===== src/rtl/disp_mem_pkg.sv =====
// Shared constants and types for the display memory controller.
package disp_mem_pkg;

  localparam int ADDR_W = 10;
  localparam int DEPTH  = 1 << ADDR_W;

  typedef enum logic {
    IDLE,
    CLEAR
  } state_e;

  typedef enum logic [1:0] {
    GNT_NONE,
    GNT_HOST,
    GNT_SCAN,
    GNT_CLR
  } gnt_e;

  // One buffered pixel: its address tag and its value.
  typedef struct packed {
    logic [ADDR_W-1:0] addr;
    logic              data;
  } pix_t;

endpackage


===== src/rtl/pix_fifo2.sv =====
// Two-entry pixel FIFO between memory read data and the display driver.
module pix_fifo2
  import disp_mem_pkg::*;
(
  input  logic       clk,
  input  logic       reset,
  input  logic       push,
  input  pix_t       push_pix,
  input  logic       pop,
  output pix_t       head,
  output logic [1:0] count
);

  pix_t       ent0_q, ent0_d;
  pix_t       ent1_q, ent1_d;
  logic       rd_ptr_q, rd_ptr_d;
  logic       wr_ptr_q, wr_ptr_d;
  logic [1:0] count_q, count_d;
  logic       do_push, do_pop;

  // NOTE: every signal assigned here gets a default first, so no path leaves a latch.
  always_comb begin
    ent0_d   = ent0_q;
    ent1_d   = ent1_q;
    rd_ptr_d = rd_ptr_q;
    wr_ptr_d = wr_ptr_q;
    do_pop   = pop && (count_q != 2'd0);
    do_push  = push && ((count_q != 2'd2) || do_pop);
    if (do_push) begin
      if (wr_ptr_q) ent1_d = push_pix;
      else          ent0_d = push_pix;
      wr_ptr_d = ~wr_ptr_q;
    end
    if (do_pop) rd_ptr_d = ~rd_ptr_q;
    count_d = count_q + 2'(do_push) - 2'(do_pop);
  end

  // NOTE: the storage entries are reset too, so pix_data/pix_addr come up as zero.
  always_ff @(posedge clk) begin
    if (reset) begin
      ent0_q   <= '0;
      ent1_q   <= '0;
      rd_ptr_q <= 1'b0;
      wr_ptr_q <= 1'b0;
      count_q  <= 2'd0;
    end else begin
      ent0_q   <= ent0_d;
      ent1_q   <= ent1_d;
      rd_ptr_q <= rd_ptr_d;
      wr_ptr_q <= wr_ptr_d;
      count_q  <= count_d;
    end
  end

  assign head  = rd_ptr_q ? ent1_q : ent0_q;
  assign count = count_q;

endmodule


===== src/rtl/disp_mem_ctrl.sv =====
// Arbitrates the single display-memory port between host, scanner and clear engine.
module disp_mem_ctrl
  import disp_mem_pkg::*;
(
  input  logic              clk,
  input  logic              reset,
  input  logic              h_req,
  input  logic              h_wr,
  input  logic [ADDR_W-1:0] h_addr,
  input  logic              h_wdata,
  output logic              h_gnt,
  output logic              h_rvalid,
  output logic              h_rdata,
  input  logic              clear_start,
  output logic              clear_busy,
  input  logic              scan_en,
  output logic              pix_valid,
  input  logic              pix_ready,
  output logic              pix_data,
  output logic [ADDR_W-1:0] pix_addr,
  output logic              pix_sof,
  output logic              mem_wr,
  output logic [ADDR_W-1:0] mem_addr,
  output logic              mem_d_i,
  input  logic              mem_d_o
);

  state_e            state_q, state_d;
  gnt_e              last_gnt_q, last_gnt_d, gnt;
  logic [ADDR_W-1:0] clr_cnt_q, clr_cnt_d;
  logic [ADDR_W-1:0] scan_ptr_q, scan_ptr_d;
  logic [ADDR_W-1:0] tag_q, tag_d;
  logic [ADDR_W-1:0] mem_addr_q, mem_addr_d;
  logic              inflight_q, inflight_d;
  logic              h_rvalid_q, h_rvalid_d;
  logic [1:0]        fifo_count;
  logic [2:0]        occ;
  logic              pix_pop, scan_req;
  pix_t              head, push_pix;

  always_comb begin
    state_d    = state_q;
    last_gnt_d = last_gnt_q;
    clr_cnt_d  = clr_cnt_q;
    scan_ptr_d = scan_ptr_q;
    tag_d      = tag_q;
    gnt        = GNT_NONE;
    mem_wr     = 1'b0;
    mem_d_i    = 1'b0;
    mem_addr   = mem_addr_q;

    // Occupancy counts the read in flight and credits a pixel leaving this cycle.
    pix_pop  = pix_valid && pix_ready;
    occ      = {1'b0, fifo_count} + {2'b00, inflight_q} - {2'b00, pix_pop};
    scan_req = scan_en && (occ < 3'd2);

    case (state_q)
      IDLE: begin
        if (h_req && scan_req) begin
          gnt        = (last_gnt_q == GNT_SCAN) ? GNT_HOST : GNT_SCAN;
          last_gnt_d = gnt;
        end else if (h_req) begin
          gnt = GNT_HOST;
        end else if (scan_req) begin
          gnt = GNT_SCAN;
        end
        if (clear_start) state_d = CLEAR;
      end
      CLEAR: begin
        gnt       = GNT_CLR;
        clr_cnt_d = clr_cnt_q + 1'b1;
        if (clr_cnt_q == ADDR_W'(DEPTH - 1)) state_d = IDLE;
      end
      default: state_d = IDLE;
    endcase

    case (gnt)
      GNT_HOST: begin
        mem_addr = h_addr;
        mem_wr   = h_wr;
        mem_d_i  = h_wr && h_wdata;
      end
      GNT_SCAN: begin
        mem_addr   = scan_ptr_q;
        scan_ptr_d = scan_ptr_q + 1'b1;
        tag_d      = scan_ptr_q;
      end
      GNT_CLR: begin
        mem_addr = clr_cnt_q;
        mem_wr   = 1'b1;
      end
      default: ;
    endcase

    h_gnt      = (gnt == GNT_HOST);
    h_rvalid_d = h_gnt && !h_wr;
    inflight_d = (gnt == GNT_SCAN);
    mem_addr_d = mem_addr;
  end

  // NOTE: state registers use non-blocking assignment so every flop samples pre-edge values.
  always_ff @(posedge clk) begin
    if (reset) begin
      state_q    <= IDLE;
      last_gnt_q <= GNT_SCAN;
      clr_cnt_q  <= '0;
      scan_ptr_q <= '0;
      tag_q      <= '0;
      mem_addr_q <= '0;
      inflight_q <= 1'b0;
      h_rvalid_q <= 1'b0;
    end else begin
      state_q    <= state_d;
      last_gnt_q <= last_gnt_d;
      clr_cnt_q  <= clr_cnt_d;
      scan_ptr_q <= scan_ptr_d;
      tag_q      <= tag_d;
      mem_addr_q <= mem_addr_d;
      inflight_q <= inflight_d;
      h_rvalid_q <= h_rvalid_d;
    end
  end

  assign push_pix = '{addr: tag_q, data: mem_d_o};

  pix_fifo2 u_fifo (
    .clk      (clk),
    .reset    (reset),
    .push     (inflight_q),
    .push_pix (push_pix),
    .pop      (pix_pop),
    .head     (head),
    .count    (fifo_count)
  );

  assign h_rvalid   = h_rvalid_q;
  assign h_rdata    = h_rvalid_q && mem_d_o;
  assign clear_busy = (state_q == CLEAR);
  assign pix_valid  = (fifo_count != 2'd0);
  assign pix_data   = head.data;
  assign pix_addr   = head.addr;
  assign pix_sof    = pix_valid && (head.addr == '0);

endmodule


===== config.mk =====
export PLATFORM = ihp-sg13g2
export DESIGN_NAME = disp_mem_ctrl
export DESIGN_NICKNAME = d
export VERILOG_FILES = /design/src/rtl/disp_mem_pkg.sv /design/src/rtl/pix_fifo2.sv /design/src/rtl/disp_mem_ctrl.sv
export SDC_FILE = /design/constraint.sdc
export NUM_CORES = 1
export LEC_CHECK = 0
export BUFFER_PORTS_ARGS = -buffer_cell sg13g2_buf_2
export CAP_MARGIN = 20
export CORE_MARGIN = 22
export CORE_UTILIZATION = 61
export DETAILED_ROUTE_END_ITERATION = 10
export PLACE_DENSITY = 0.85
export SETUP_SLACK_MARGIN = 0.02
export SYNTH_ARGS = -nofsm -noshare
export SYNTH_HDL_FRONTEND = slang
export SYNTH_HIERARCHICAL = 1
export SYNTH_SLANG_ARGS = --single-unit

===== constraint.sdc =====
create_clock -name clk -period 2.5 [get_ports clk]
set_clock_uncertainty 0.15 [all_clocks]
set_input_delay 0.25 -clock clk [delete_from_list [all_inputs] [get_ports clk]]
set_output_delay 0.25 -clock clk [all_outputs]
set_load 0.03 [all_outputs]

## Word-level counts from Yosys, hierarchy flattened

Index checks and enable logic that the tools add are counted.

- Logic and storage cells: 59
- Output and inout bits: 29
- Bits of input ports: 19
- Flip-flop bits (word level): 71

- Reduce and logical (&&, ||, !) cells: 16
- $add $sub $neg: 6
- Bitwise operators: 3
- Magnitude comparators: 1
- Equal/unequal tests: 6
- Multiplexer cells: 12

Operator list:

| operator | count |
|---|---|
| 10-bit case mux with 3 select lines | 1 |
| 10-bit by 1-bit adder with 10-bit output, second input constant | 2 |
| 11-bit two-way mux | 1 |
| 10-bit == test, second input constant | 1 |
| 10-bit logical NOT | 1 |
| 1-bit logical AND | 9 |
| 2-bit two-way mux | 4 |
| 2-bit == test, second input constant | 3 |
| 2-bit AND reduction | 3 |
| 1-bit case mux with 2 select lines | 2 |
| 2-bit case mux with 2 select lines | 1 |
| 2-bit by 1-bit adder with 3-bit output | 1 |
| 3-bit by 2-bit less-than comparator with 1-bit output, second input constant | 1 |
| 1-bit two-way mux | 3 |
| 1-bit inverter | 3 |
| 3-bit by 1-bit subtractor with 3-bit output | 1 |
| 2-bit by 1-bit adder with 2-bit output | 1 |
| 2-bit by 1-bit == test with 1-bit output, second input constant | 1 |
| 2-bit != test, second input constant | 1 |
| 2-bit nonzero test | 1 |
| 2-bit by 1-bit subtractor with 2-bit output | 1 |
| 1-bit logical NOT | 1 |
| 1-bit logical OR | 1 |

## Longest topological paths before layout

Gate-level depths: netlist (run 1).

- Depth in word-level cells: 11
- Gate-level depth with buffers: 7
- Depth with buffers taken out: 5

## Cells and area by module

Netlist (run 1), hierarchy kept.

Modules (own cells, without submodules):

| module | cells an instance | times used | sequential area each (µm²) | area an instance (µm²) |
|---|---|---|---|---|
| disp_mem_ctrl | 255 | 1 | 2204.5 | 4248.7 |
| pix_fifo2 | 124 | 1 | 1273.7 | 2507.5 |

## Worst setup path before layout (run 1)

No wires, ideal clock.

- Path type: register to output
- Start: register u_fifo.rd_ptr_q
- End: output port pix_sof
- Stages on the path, launching flop included: 5
- Setup slack: 975 ps
- Buffers on the path: 1
- Arrival time: 1125 ps
- Required time: 2100 ps
- Cells stage by stage: dfrbpq_1 -> buf_1 -> mux2_1 -> nor4_1 -> and4_1

- Word-level cells in the longest chain between the ends: 3

RTL lines:

| element | line | source |
|---|---|---|
| from (decl) | pix_fifo2.sv:16 | `logic rd_ptr_q, rd_ptr_d;` |
| from (signal assigned) | pix_fifo2.sv:49 | `rd_ptr_q <= rd_ptr_d;` |
| 11-bit two-way mux | pix_fifo2.sv:55 | `assign head = rd_ptr_q ? ent1_q : ent0_q;` |
| named net pix_addr[3] | disp_mem_ctrl.sv:20 | `output logic [ADDR_W-1:0] pix_addr,` |
| 10-bit logical NOT | disp_mem_ctrl.sv:142 | `assign pix_sof = pix_valid && (head.addr == '0);` |
| 1-bit logical AND | disp_mem_ctrl.sv:142 |  |
| to (decl) | disp_mem_ctrl.sv:21 | `output logic pix_sof,` |

The timed path passes the listed nets, and every way through them passes these cells.

## Final worst setup path (run 1)

- Start: register inflight_q
- End: output port mem_addr[0]

- Word-level cells in the longest chain between the ends: 10
- Elaborated cells between the ends (all ways): 13
- Those cells by class: 2 x add/sub; 1 x order compare; 3 x eq/ne; 5 x mux; 2 x reduce/logical

RTL lines:

| element | line | source |
|---|---|---|
| from (decl) | disp_mem_ctrl.sv:34 | `logic inflight_q, inflight_d;` |
| from (signal assigned) | disp_mem_ctrl.sv:119 | `inflight_q <= inflight_d;` |
| 2-bit by 1-bit adder with 3-bit output (*) | disp_mem_ctrl.sv:54 | `occ = {1'b0, fifo_count} + {2'b00, inflight_q} - {2'b00, pix_pop};` |
| 3-bit by 1-bit subtractor with 3-bit output (*) | disp_mem_ctrl.sv:54 |  |
| 3-bit by 2-bit less-than comparator with 1-bit output (*) | disp_mem_ctrl.sv:55 | `scan_req = scan_en && (occ < 3'd2);` |
| 1-bit logical AND (*) | disp_mem_ctrl.sv:55 |  |
| 2-bit two-way mux | disp_mem_ctrl.sv:64 | `end else if (scan_req) begin` |
| 2-bit two-way mux | disp_mem_ctrl.sv:62 | `end else if (h_req) begin` |
| 2-bit two-way mux (*) | disp_mem_ctrl.sv:59 | `if (h_req && scan_req) begin` |
| 2-bit case mux with 2 select lines (*) | disp_mem_ctrl.sv:57 | `case (state_q)` |
| 2-bit == test or 2-bit by 1-bit == test with 1-bit output (tied branches) | disp_mem_ctrl.sv:77 | `case (gnt)` |
| 10-bit case mux with 3 select lines (*) | disp_mem_ctrl.sv:77 |  |
| to (decl) | disp_mem_ctrl.sv:23 | `output logic [ADDR_W-1:0] mem_addr,` |

Every way passes the cells marked *; elsewhere a longest branch is shown, timed or not.

==> results of run 1 <==
through the flow:
stage	utilization	total power [W]	instances
after floorplan	-	0.00169	448
after global placement	0.717	0.00174	505
after detailed placement	0.717	0.00174	505
after CTS	0.761	0.00255	533
after global routing	0.761	0.00261	533
final	0.761	0.00253	533
flip-flops by register name (all words and copies together), names as in the netlist, 2 cells and up:
register       count
u_fifo/ent0_q     11
tag_q             10
mem_addr_q        10
scan_ptr_q        10
last_gnt_q         2
u_fifo/ent1_q     11
u_fifo/count       2
clr_cnt_q         10
path summary, 6_finish.rpt:
kind,endpoint,from,slack [ns],cells past startpoint
max,mem_addr[0],inflight_q,0.45,7
min,mem_addr_q[7],h_addr[7],0.03,3
max reg2reg,u_fifo/ent0_q[7],u_fifo/count[1],0.82,6
min reg2reg,tag_q[3],tag_q[3],0.15,2
layer usage:
layer	up-vias	share of wire	GRT usage
Metal5	-	0	0
Metal4	0	0.035	0.00190
Metal3	79	0.39	0.101
Metal2	1292	0.57	0.205
Metal1	1588	-	-
cells in the final DEF, fill, tap and decap left out, types with 3 or more instances in the layout:
master and instances:
nor3_2 3, nand3b_1 5, mux2_1 38, nand4_1 4
nand2b_1 5, inv_1 16, o21ai_1 11, a21o_1 7
and2_1 6, dfrbpq_1 71, xnor2_1 6, buf_2 47
tiehi 71, nor4_1 3, nor2_1 23, nand3_1 4
nand2_1 39, a21oi_1 31, xor2_1 6, a22oi_1 16
buf_8 16, and4_1 3, buf_1 31, nor2b_1 52
where the power goes:
| group | internal [W] | switching, W | total, W |
|---|---|---|---|
| Clock | 0.000492 | 0.000312 | 0.000805 |
| Sequential | 0.00156 | 0.00000898 | 0.00157 |
| Combinational | 0.0000598 | 0.000101 | 0.000161 |
worst reg2reg max path: stages, from the launching register on:
cell and delay [ns]:
dfrbpq_1 0.23, or2_1 0.17, and2_1 0.13, nand2b_2 0.14
o21ai_1 0.25, buf_1 0.28, mux2_1 0.22
logic make-up (layout without fill, tap and decap cells):
group,after synthesis,count (layout)
XOR/XNOR,12,12
other,2,71
multiplexers,40,40
flip-flops,71,71
AO/OA/AOI/OAI,68,68
AND/OR/NAND/NOR,158,158
buffers and inverters,28,113
final cells by class:
class,count,area (sq um),share of cell area
Tie cell,71,515,0.0631
Clock inverter,9,49.0,0.00600
Timing Repair Buffer,80,684,0.0838
Sequential cell,71,3480,0.426
Inverter,7,38.1,0.00467
Clock buffer,17,392,0.0480
Multi-Input combinational cell,278,3010,0.369
timing repair:
action / CTS / global route
hold buffers: 2 / 0
endpoints found under the setup margin: 0 / 0
hold endpoints to repair: 2 / 0
==> impl_summary.log, run 1 <==
INFO  metric cts.clk_slew.worst_paths = around 0.030 ns
INFO  metric cp_arrival = between 1.5 and 2 ns
INFO  metric timing_worst_slew_pin_value = between 0.3 and 0.4 ns
INFO  metric dp_hpwl = between 8000 and 9000 microns
INFO  metric routed_antenna_nets = 0
INFO  metric route.detailed.drc = 0
INFO  metric critical_path.endpoint_type = primary output
INFO  metric timing.final.ws_setup = roughly 0.45 ns
INFO  metric metal2Wirelength = about 6600 microns
INFO  metric hp-class = in -> reg
INFO  metric setup_viol_count_final = 0
INFO  metric synth.lib_cells_used.distinct = 35
INFO  metric postCtsResizedCells = 0
INFO  metric floorplan.initialDensity = 0.630
INFO  metric detailroute.wirelength.metal3 = between 4000 and 5000 microns
INFO  metric fin_crit_sh = 0.822
INFO  metric grt_util_all_layers = 0.0735
INFO  metric detailroute.via_count = 2959
INFO  metric average_detailed_routed_wire_length_per_instance = ~22 microns
INFO  metric die_outline_height = around 150 microns
INFO  metric timing.fmax = slightly below 500 MHz
INFO  metric required_time_worst_endpoint = between 2 and 2.5 ns
INFO  metric timing_hold_violations_final = 0
INFO  metric hold-worst-slack = approximately 0.027 ns
INFO  metric crit_path_cell_trace = nand2b_2, a221oi_1, a21oi_1, buf_1, a221oi_1, nand2_1, buf_2
INFO  metric cts_htree_levels = 4
INFO  metric slew_viol_final = 0
INFO  metric io_pins = 48
INFO  metric slew-limit-headroom = 0.878
INFO  metric fp.coreArea = roughly 11000 sq um
INFO  metric first_pass_iters = 4
INFO  metric xor_and_xnor_area_share_after_synthesis = 0.0258
INFO  metric floorplan.tapcells = 0
INFO  metric final.fill_count = 440
INFO  metric layout_min_cycle_time = between 2 and 2.5 ns
INFO  metric num_antenna_cells = 0
INFO  metric routability_congestion_estimate = 0.517
INFO  metric ys_ff_latch = just over 70
INFO  metric timing.critical_path.slowest_cell_delay = approximately 0.24 ns
INFO  metric violations = fanout limit
INFO  metric detail_route.wirelength = approximately 11000 microns
INFO  metric cts_setup_buffers = 0
INFO  metric area_fraction_in_and_or_nand_and_nor_cells_after_synthesis = 0.210
INFO  metric slowest_stage = a221oi_1
INFO  metric buffer_ports.inserted = 47
INFO  metric clock_tree.root_cell = buf_4
INFO  metric status = finished with violations
INFO  metric synth_compound_gate_area_share = 0.102
INFO  metric netlist_instances = between 300 and 400
INFO  metric setup-tns-final = 0 ns
INFO  metric mappedNetlistArea = ~6800 sq um
INFO  metric die-width = between 100 and 150 microns
INFO  metric synth.most_common_cell = dfrbpq_1
INFO  metric worstPathBufferInverterCount = 2
INFO  metric globalRouteOverflowTotal = 0
INFO  metric numCtsBuffers = 17
INFO  metric postPlaceCellArea = about 7700 sq um
INFO  metric grt_pass1_vias = 3017
INFO  metric pwr_density_cell = a little over 300 nW/um^2
INFO  metric synth_mux_area_frac = 0.108
INFO  metric timing_worst_setup_path_type = reg -> out
INFO  metric critical-path-top-delay-family = compound AO/OA/AOI/OAI gates
INFO  metric area_growth_syn_to_layout = 20.9%
INFO  metric synthTopCellsByArea = dfrbpq_1 51%, mux2_1 10%, nor2b_1 7.0%
INFO  metric drt_first_iter_violations = 214
INFO  metric synth_comb_area_leader = simple AND/OR/NAND/NOR gates
INFO  metric nNetsFinal = 545
INFO  metric post-route-cell-area = about 8200 sq um
INFO  metric yosys_top_cell_by_area = dfrbpq_1
INFO  metric rsz0062_at_grt = false
INFO  metric max-clock-path-buffers = 2
INFO  metric startpoint_type = register
INFO  metric synth_top_cells_by_count = 71 x dfrbpq_1, 52 x nor2b_1, 39 x nand2_1
INFO  metric cts_tree = built
INFO  metric grt_antenna_before_repair = 0
INFO  metric global_route_wire_length_before_repair = 18600 microns
INFO  metric syn-mean-instance-area = ~18 sq um
INFO  metric clock_sinks = 71
INFO  metric layout-drive-gt1-share = 0.139
INFO  metric post_drt_via_cell_ratio = roughly 5.6
INFO  metric power_leakage = 211 nW
INFO  metric number_of_max_fanout_violations_in_the_final_report = 1
INFO  metric floorplan.die_area = 22300 sq um
INFO  metric routed-wl-metal4 = 404 microns
INFO  metric yosys.area.top_type_share = 0.515
INFO  metric worst_skew_pair.late_latency = 0.33 ns
INFO  metric crit_top_cell = a221oi_1
INFO  metric grt_max_degree = 17
INFO  metric cap_viol_max_count = 0
INFO  metric synth_flop_cell = dfrbpq_1
INFO  metric vdd_ir_drop_max = between 6 and 7 mV
INFO  metric synth-seq-area-share = 0.515
INFO  metric path_max_fanout = 8
INFO  metric pre_cts_ws = about 0.7 ns
INFO  metric number_of_placement_rows = 27
INFO  metric number_of_warnings_printed_during_yosys_synthesis = 4
(Power assumes the default switching activity.)
==> run 2, diff against run 1 <==
CORE_UTILIZATION = 52   (was 61)
PLACE_DENSITY = 0.77   (was 0.85)
clock period = 1.8 ns   (was 2.5 ns; I/O delays follow)
==> impl_summary.log, run 2 (synthesis results as in run 1) <==
INFO  metric timing_hold_violations_final = 0 (unchanged)
INFO  metric area_growth_syn_to_layout = 28.8% (was 20.9%)
INFO  metric required_time_worst_endpoint = 1.47 ns (was 2.10 ns)
INFO  metric total_power = 0.00357 W (was 0.00253 W)
INFO  metric pwr_density_cell = 410 nW/um^2 (was 310 nW/um^2)
INFO  metric timing.fmax = around 570 MHz
INFO  metric timing_worst_setup_path_type = reg -> out (unchanged)
INFO  metric worst_r2r_startpoint = u_fifo/count[1] (unchanged)
INFO  metric floorplan.initialDensity = 0.542 (was 0.630)
INFO  metric drt_first_iter_violations = 138 (was 214)
INFO  metric nNetsFinal = 577 (was 545)
INFO  metric worst-r2r-cell-count = 6 (unchanged)
INFO  metric clock_sinks = 71 (unchanged)
INFO  metric layout_min_cycle_time = 1.75 ns
INFO  metric route.detailed.drc = 0 (unchanged)
INFO  metric post_drt_via_cell_ratio = 5.54 (was 5.55)
INFO  metric floorplan.tapcells = 0 (unchanged)
INFO  metric timing_worst_slew_pin_value = 0.312 ns (was 0.305 ns)
INFO  metric routed_antenna_nets = 0 (unchanged)
INFO  metric clock_tree.root_cell = buf_4 (unchanged)
INFO  metric dp_hpwl = 9350 microns (was 8930 microns)
INFO  metric cts_tree = built (unchanged)
INFO  metric cap_viol_max_count = 0 (unchanged)
INFO  metric crit_path_cell_trace = nand2b_2, a221oi_1, a21oi_2, a221oi_1, nand2_1, buf_4 (was nand2b_2, a221oi_1, a21oi_1, buf_1, a221oi_1, nand2_1, buf_2)
INFO  metric slew_viol_final = 0 (unchanged)
INFO  metric worst_skew_pair.late_latency = 0.33 ns (about the same)
INFO  metric slew-limit-headroom = 0.876 (was 0.878)
INFO  metric worstPathBufferInverterCount = 1 (was 2)
INFO  metric detailroute.wirelength.metal3 = 5040 microns (was 4510 microns)
INFO  metric cellInternalPower = 0.00297 W (was 0.00211 W)
INFO  metric num_antenna_cells = 0 (unchanged)
INFO  metric cts.clk_slew.worst_paths = 0.03 ns (about the same)
INFO  metric grt_antenna_before_repair = 0 (unchanged)
INFO  metric comb_power_share = 0.077 (was 0.064)
INFO  metric reg2reg_slack = 0.27 ns (was 0.82 ns)
INFO  metric switching_share = 0.167 (about the same)
INFO  metric global_route_wire_length_before_repair = 19600 microns (was 18600 microns)
INFO  metric status = finished with violations (unchanged)
INFO  metric crit_path_end = mem_addr[0] (unchanged)
INFO  metric cts_htree_levels = 4 (unchanged)
INFO  metric final_common_cell = tiehi
INFO  metric average_detailed_routed_wire_length_per_instance = 22.0 microns (was 21.5 microns)
INFO  metric max-clock-path-buffers = 2 (unchanged)
INFO  metric setup_viol_count_final = 0 (unchanged)
INFO  metric setup-tns-final = 0 ns (unchanged)
INFO  metric routability_congestion_estimate = 0.497 (was 0.517)
INFO  metric startpoint_type = register (unchanged)
INFO  metric floorplan.die_area = 25000 sq um (was 22300 sq um)
INFO  metric rsz0062_at_grt = true (was false)
INFO  metric worst-path-stages = 6 (was 7)
INFO  metric violations = fanout limit (unchanged)
INFO  metric highest_count_cells_in_the_layout_ignoring_fill_and_taps = 71 x tiehi, 69 x dfrbpq_1, 51 x nor2b_1 (was 71 x dfrbpq_1, 71 x tiehi, 52 x nor2b_1)
INFO  metric hp-class = in -> reg (unchanged)
INFO  metric p_sw = 0.000597 W (was 0.000423 W)
INFO  metric hold-worst-slack = 0.0373 ns (was 0.0273 ns)
INFO  metric cp_arrival = 1.42 ns (was 1.65 ns)
INFO  metric grt_pass1_vias = 3164 (was 3017)
INFO  metric die-width = 158 microns (was 149 microns)
INFO  metric grt_max_degree = 17 (unchanged)
INFO  metric number_of_placement_rows = 29 (was 27)
INFO  metric buffer_ports.inserted = 47 (unchanged)
INFO  metric number_of_max_fanout_violations_in_the_final_report = 1 (unchanged)
INFO  metric final.fill_count = 579 (was 440)
INFO  metric slowest_stage = a221oi_1 (unchanged)
INFO  metric grt_util_all_layers = 0.0702 (was 0.0735)
INFO  metric cp-startpoint = inflight_q (unchanged)
INFO  metric globalRouteOverflowTotal = 0 (unchanged)
INFO  metric metal2Wirelength = 6930 microns (was 6560 microns)
INFO  metric power.sequential.fraction = 0.611 (was 0.619)
INFO  metric detail_route.wirelength = 12400 microns (was 11500 microns)
INFO  metric critical-path-top-delay-family = compound AO/OA/AOI/OAI gates (unchanged)
INFO  metric fin_crit_sh = 0.972
INFO  metric timing.critical_path.slowest_cell_delay = 0.23 ns (was 0.24 ns)
INFO  metric routed-wl-metal4 = 479 microns (was 404 microns)
INFO  metric vdd_ir_drop_max = 7.10 mV (was 6.18 mV)
INFO  metric first_pass_iters = 5 (was 4)
INFO  metric power_leakage = 291 nW (was 211 nW)
INFO  metric io_pins = 48 (unchanged)
INFO  metric critical_path.endpoint_type = primary output (unchanged)
INFO  metric timing.final.ws_setup = 0.0497 ns (was 0.446 ns)
INFO  metric die_outline_height = 158 microns (was 149 microns)
INFO  metric top_regs = u_fifo/ent0_q (11), u_fifo/ent1_q (11) (unchanged)
INFO  metric detailroute.via_count = 3128 (was 2959)
INFO  metric utilization = 0.698 (was 0.761)
INFO  metric crit_top_cell = a221oi_1 (unchanged)
INFO  metric numCtsBuffers = 17 (unchanged)
INFO  metric regToRegEndpoint = u_fifo/ent1_q[6] (was u_fifo/ent0_q[7])
INFO  metric fp.coreArea = 12500 sq um (was 10700 sq um)
INFO  metric pre_cts_ws = 0.227 ns (was 0.707 ns)
INFO  metric clock_group_share_of_total_power = 0.312 (was 0.317)
INFO  metric path_max_fanout = 5 (was 8)
INFO  metric layout-drive-gt1-share = 0.159 (was 0.139)
[run 2: worst min path at each step]
stage,from,endpoint,slack (ns),cells after the start
after CTS,h_req,last_gnt_q[1],0.02,3
final,h_req,last_gnt_q[1],0.04,3
after global placement,tag_q[9],tag_q[9],0.14,2
after floorplan,tag_q[0],tag_q[0],0.13,2
after global routing,h_req,last_gnt_q[1],0.02,3
after detailed placement,tag_q[5],tag_q[5],0.14,2
[run 2: layout make-up]
cell class	count	area (sq um)	area share
repair buffers	112	1180	0.135
flip-flops and latches	71	3480	0.400
clock inverters	9	49.0	0.00563
multi-input cells	278	3050	0.350
clock buffers	17	392	0.0450
tie cells	71	515	0.0592
inverters	7	38.1	0.00438
[run 2: metal layers]
layer / up-vias / global-route usage / share of wire
Metal2: 1393 / 0.188 / 0.56
Metal5: - / 0 / 0
Metal3: 84 / 0.103 / 0.40
Metal4: 0 / 0 / 0.038
Metal1: 1651 / - / -
[run 2: worst min-delay path, stage by stage]
cell	delay, ns
buf_2	0.09
a21o_1	0.11
a21o_1	0.11
[run 2: through the flow]
| step | std cells | cell area, sq um |
|---|---|---|
| after global placement | 512 | 7780 |
| after floorplan | 448 | 7260 |
| after detailed placement | 512 | 7780 |
| after global routing | 565 | 8700 |
| after CTS | 558 | 8560 |
| final | 565 | 8700 |
[run 2: power by group through the flow]
stage	clock network, W	registers (W)	logic (W)
after global routing	0.00121	0.00218	0.000299
final	0.00112	0.00218	0.000274
after CTS	0.00114	0.00218	0.000255
after detailed placement	0	0.00220	0.000226
after global placement	0	0.00220	0.000222
after floorplan	0	0.00220	0.000153
[run 2: timing repair]
action | 4_1_cts | 5_1_grt
hold buffers | 15 | 0
hold endpoints to repair | 18 | 0
pin swaps | 2 | 12
setup endpoints to repair | 12 | 10
gates cloned | 0 | 0
setup buffers | 5 | 8
gates resized for setup | 7 | 20
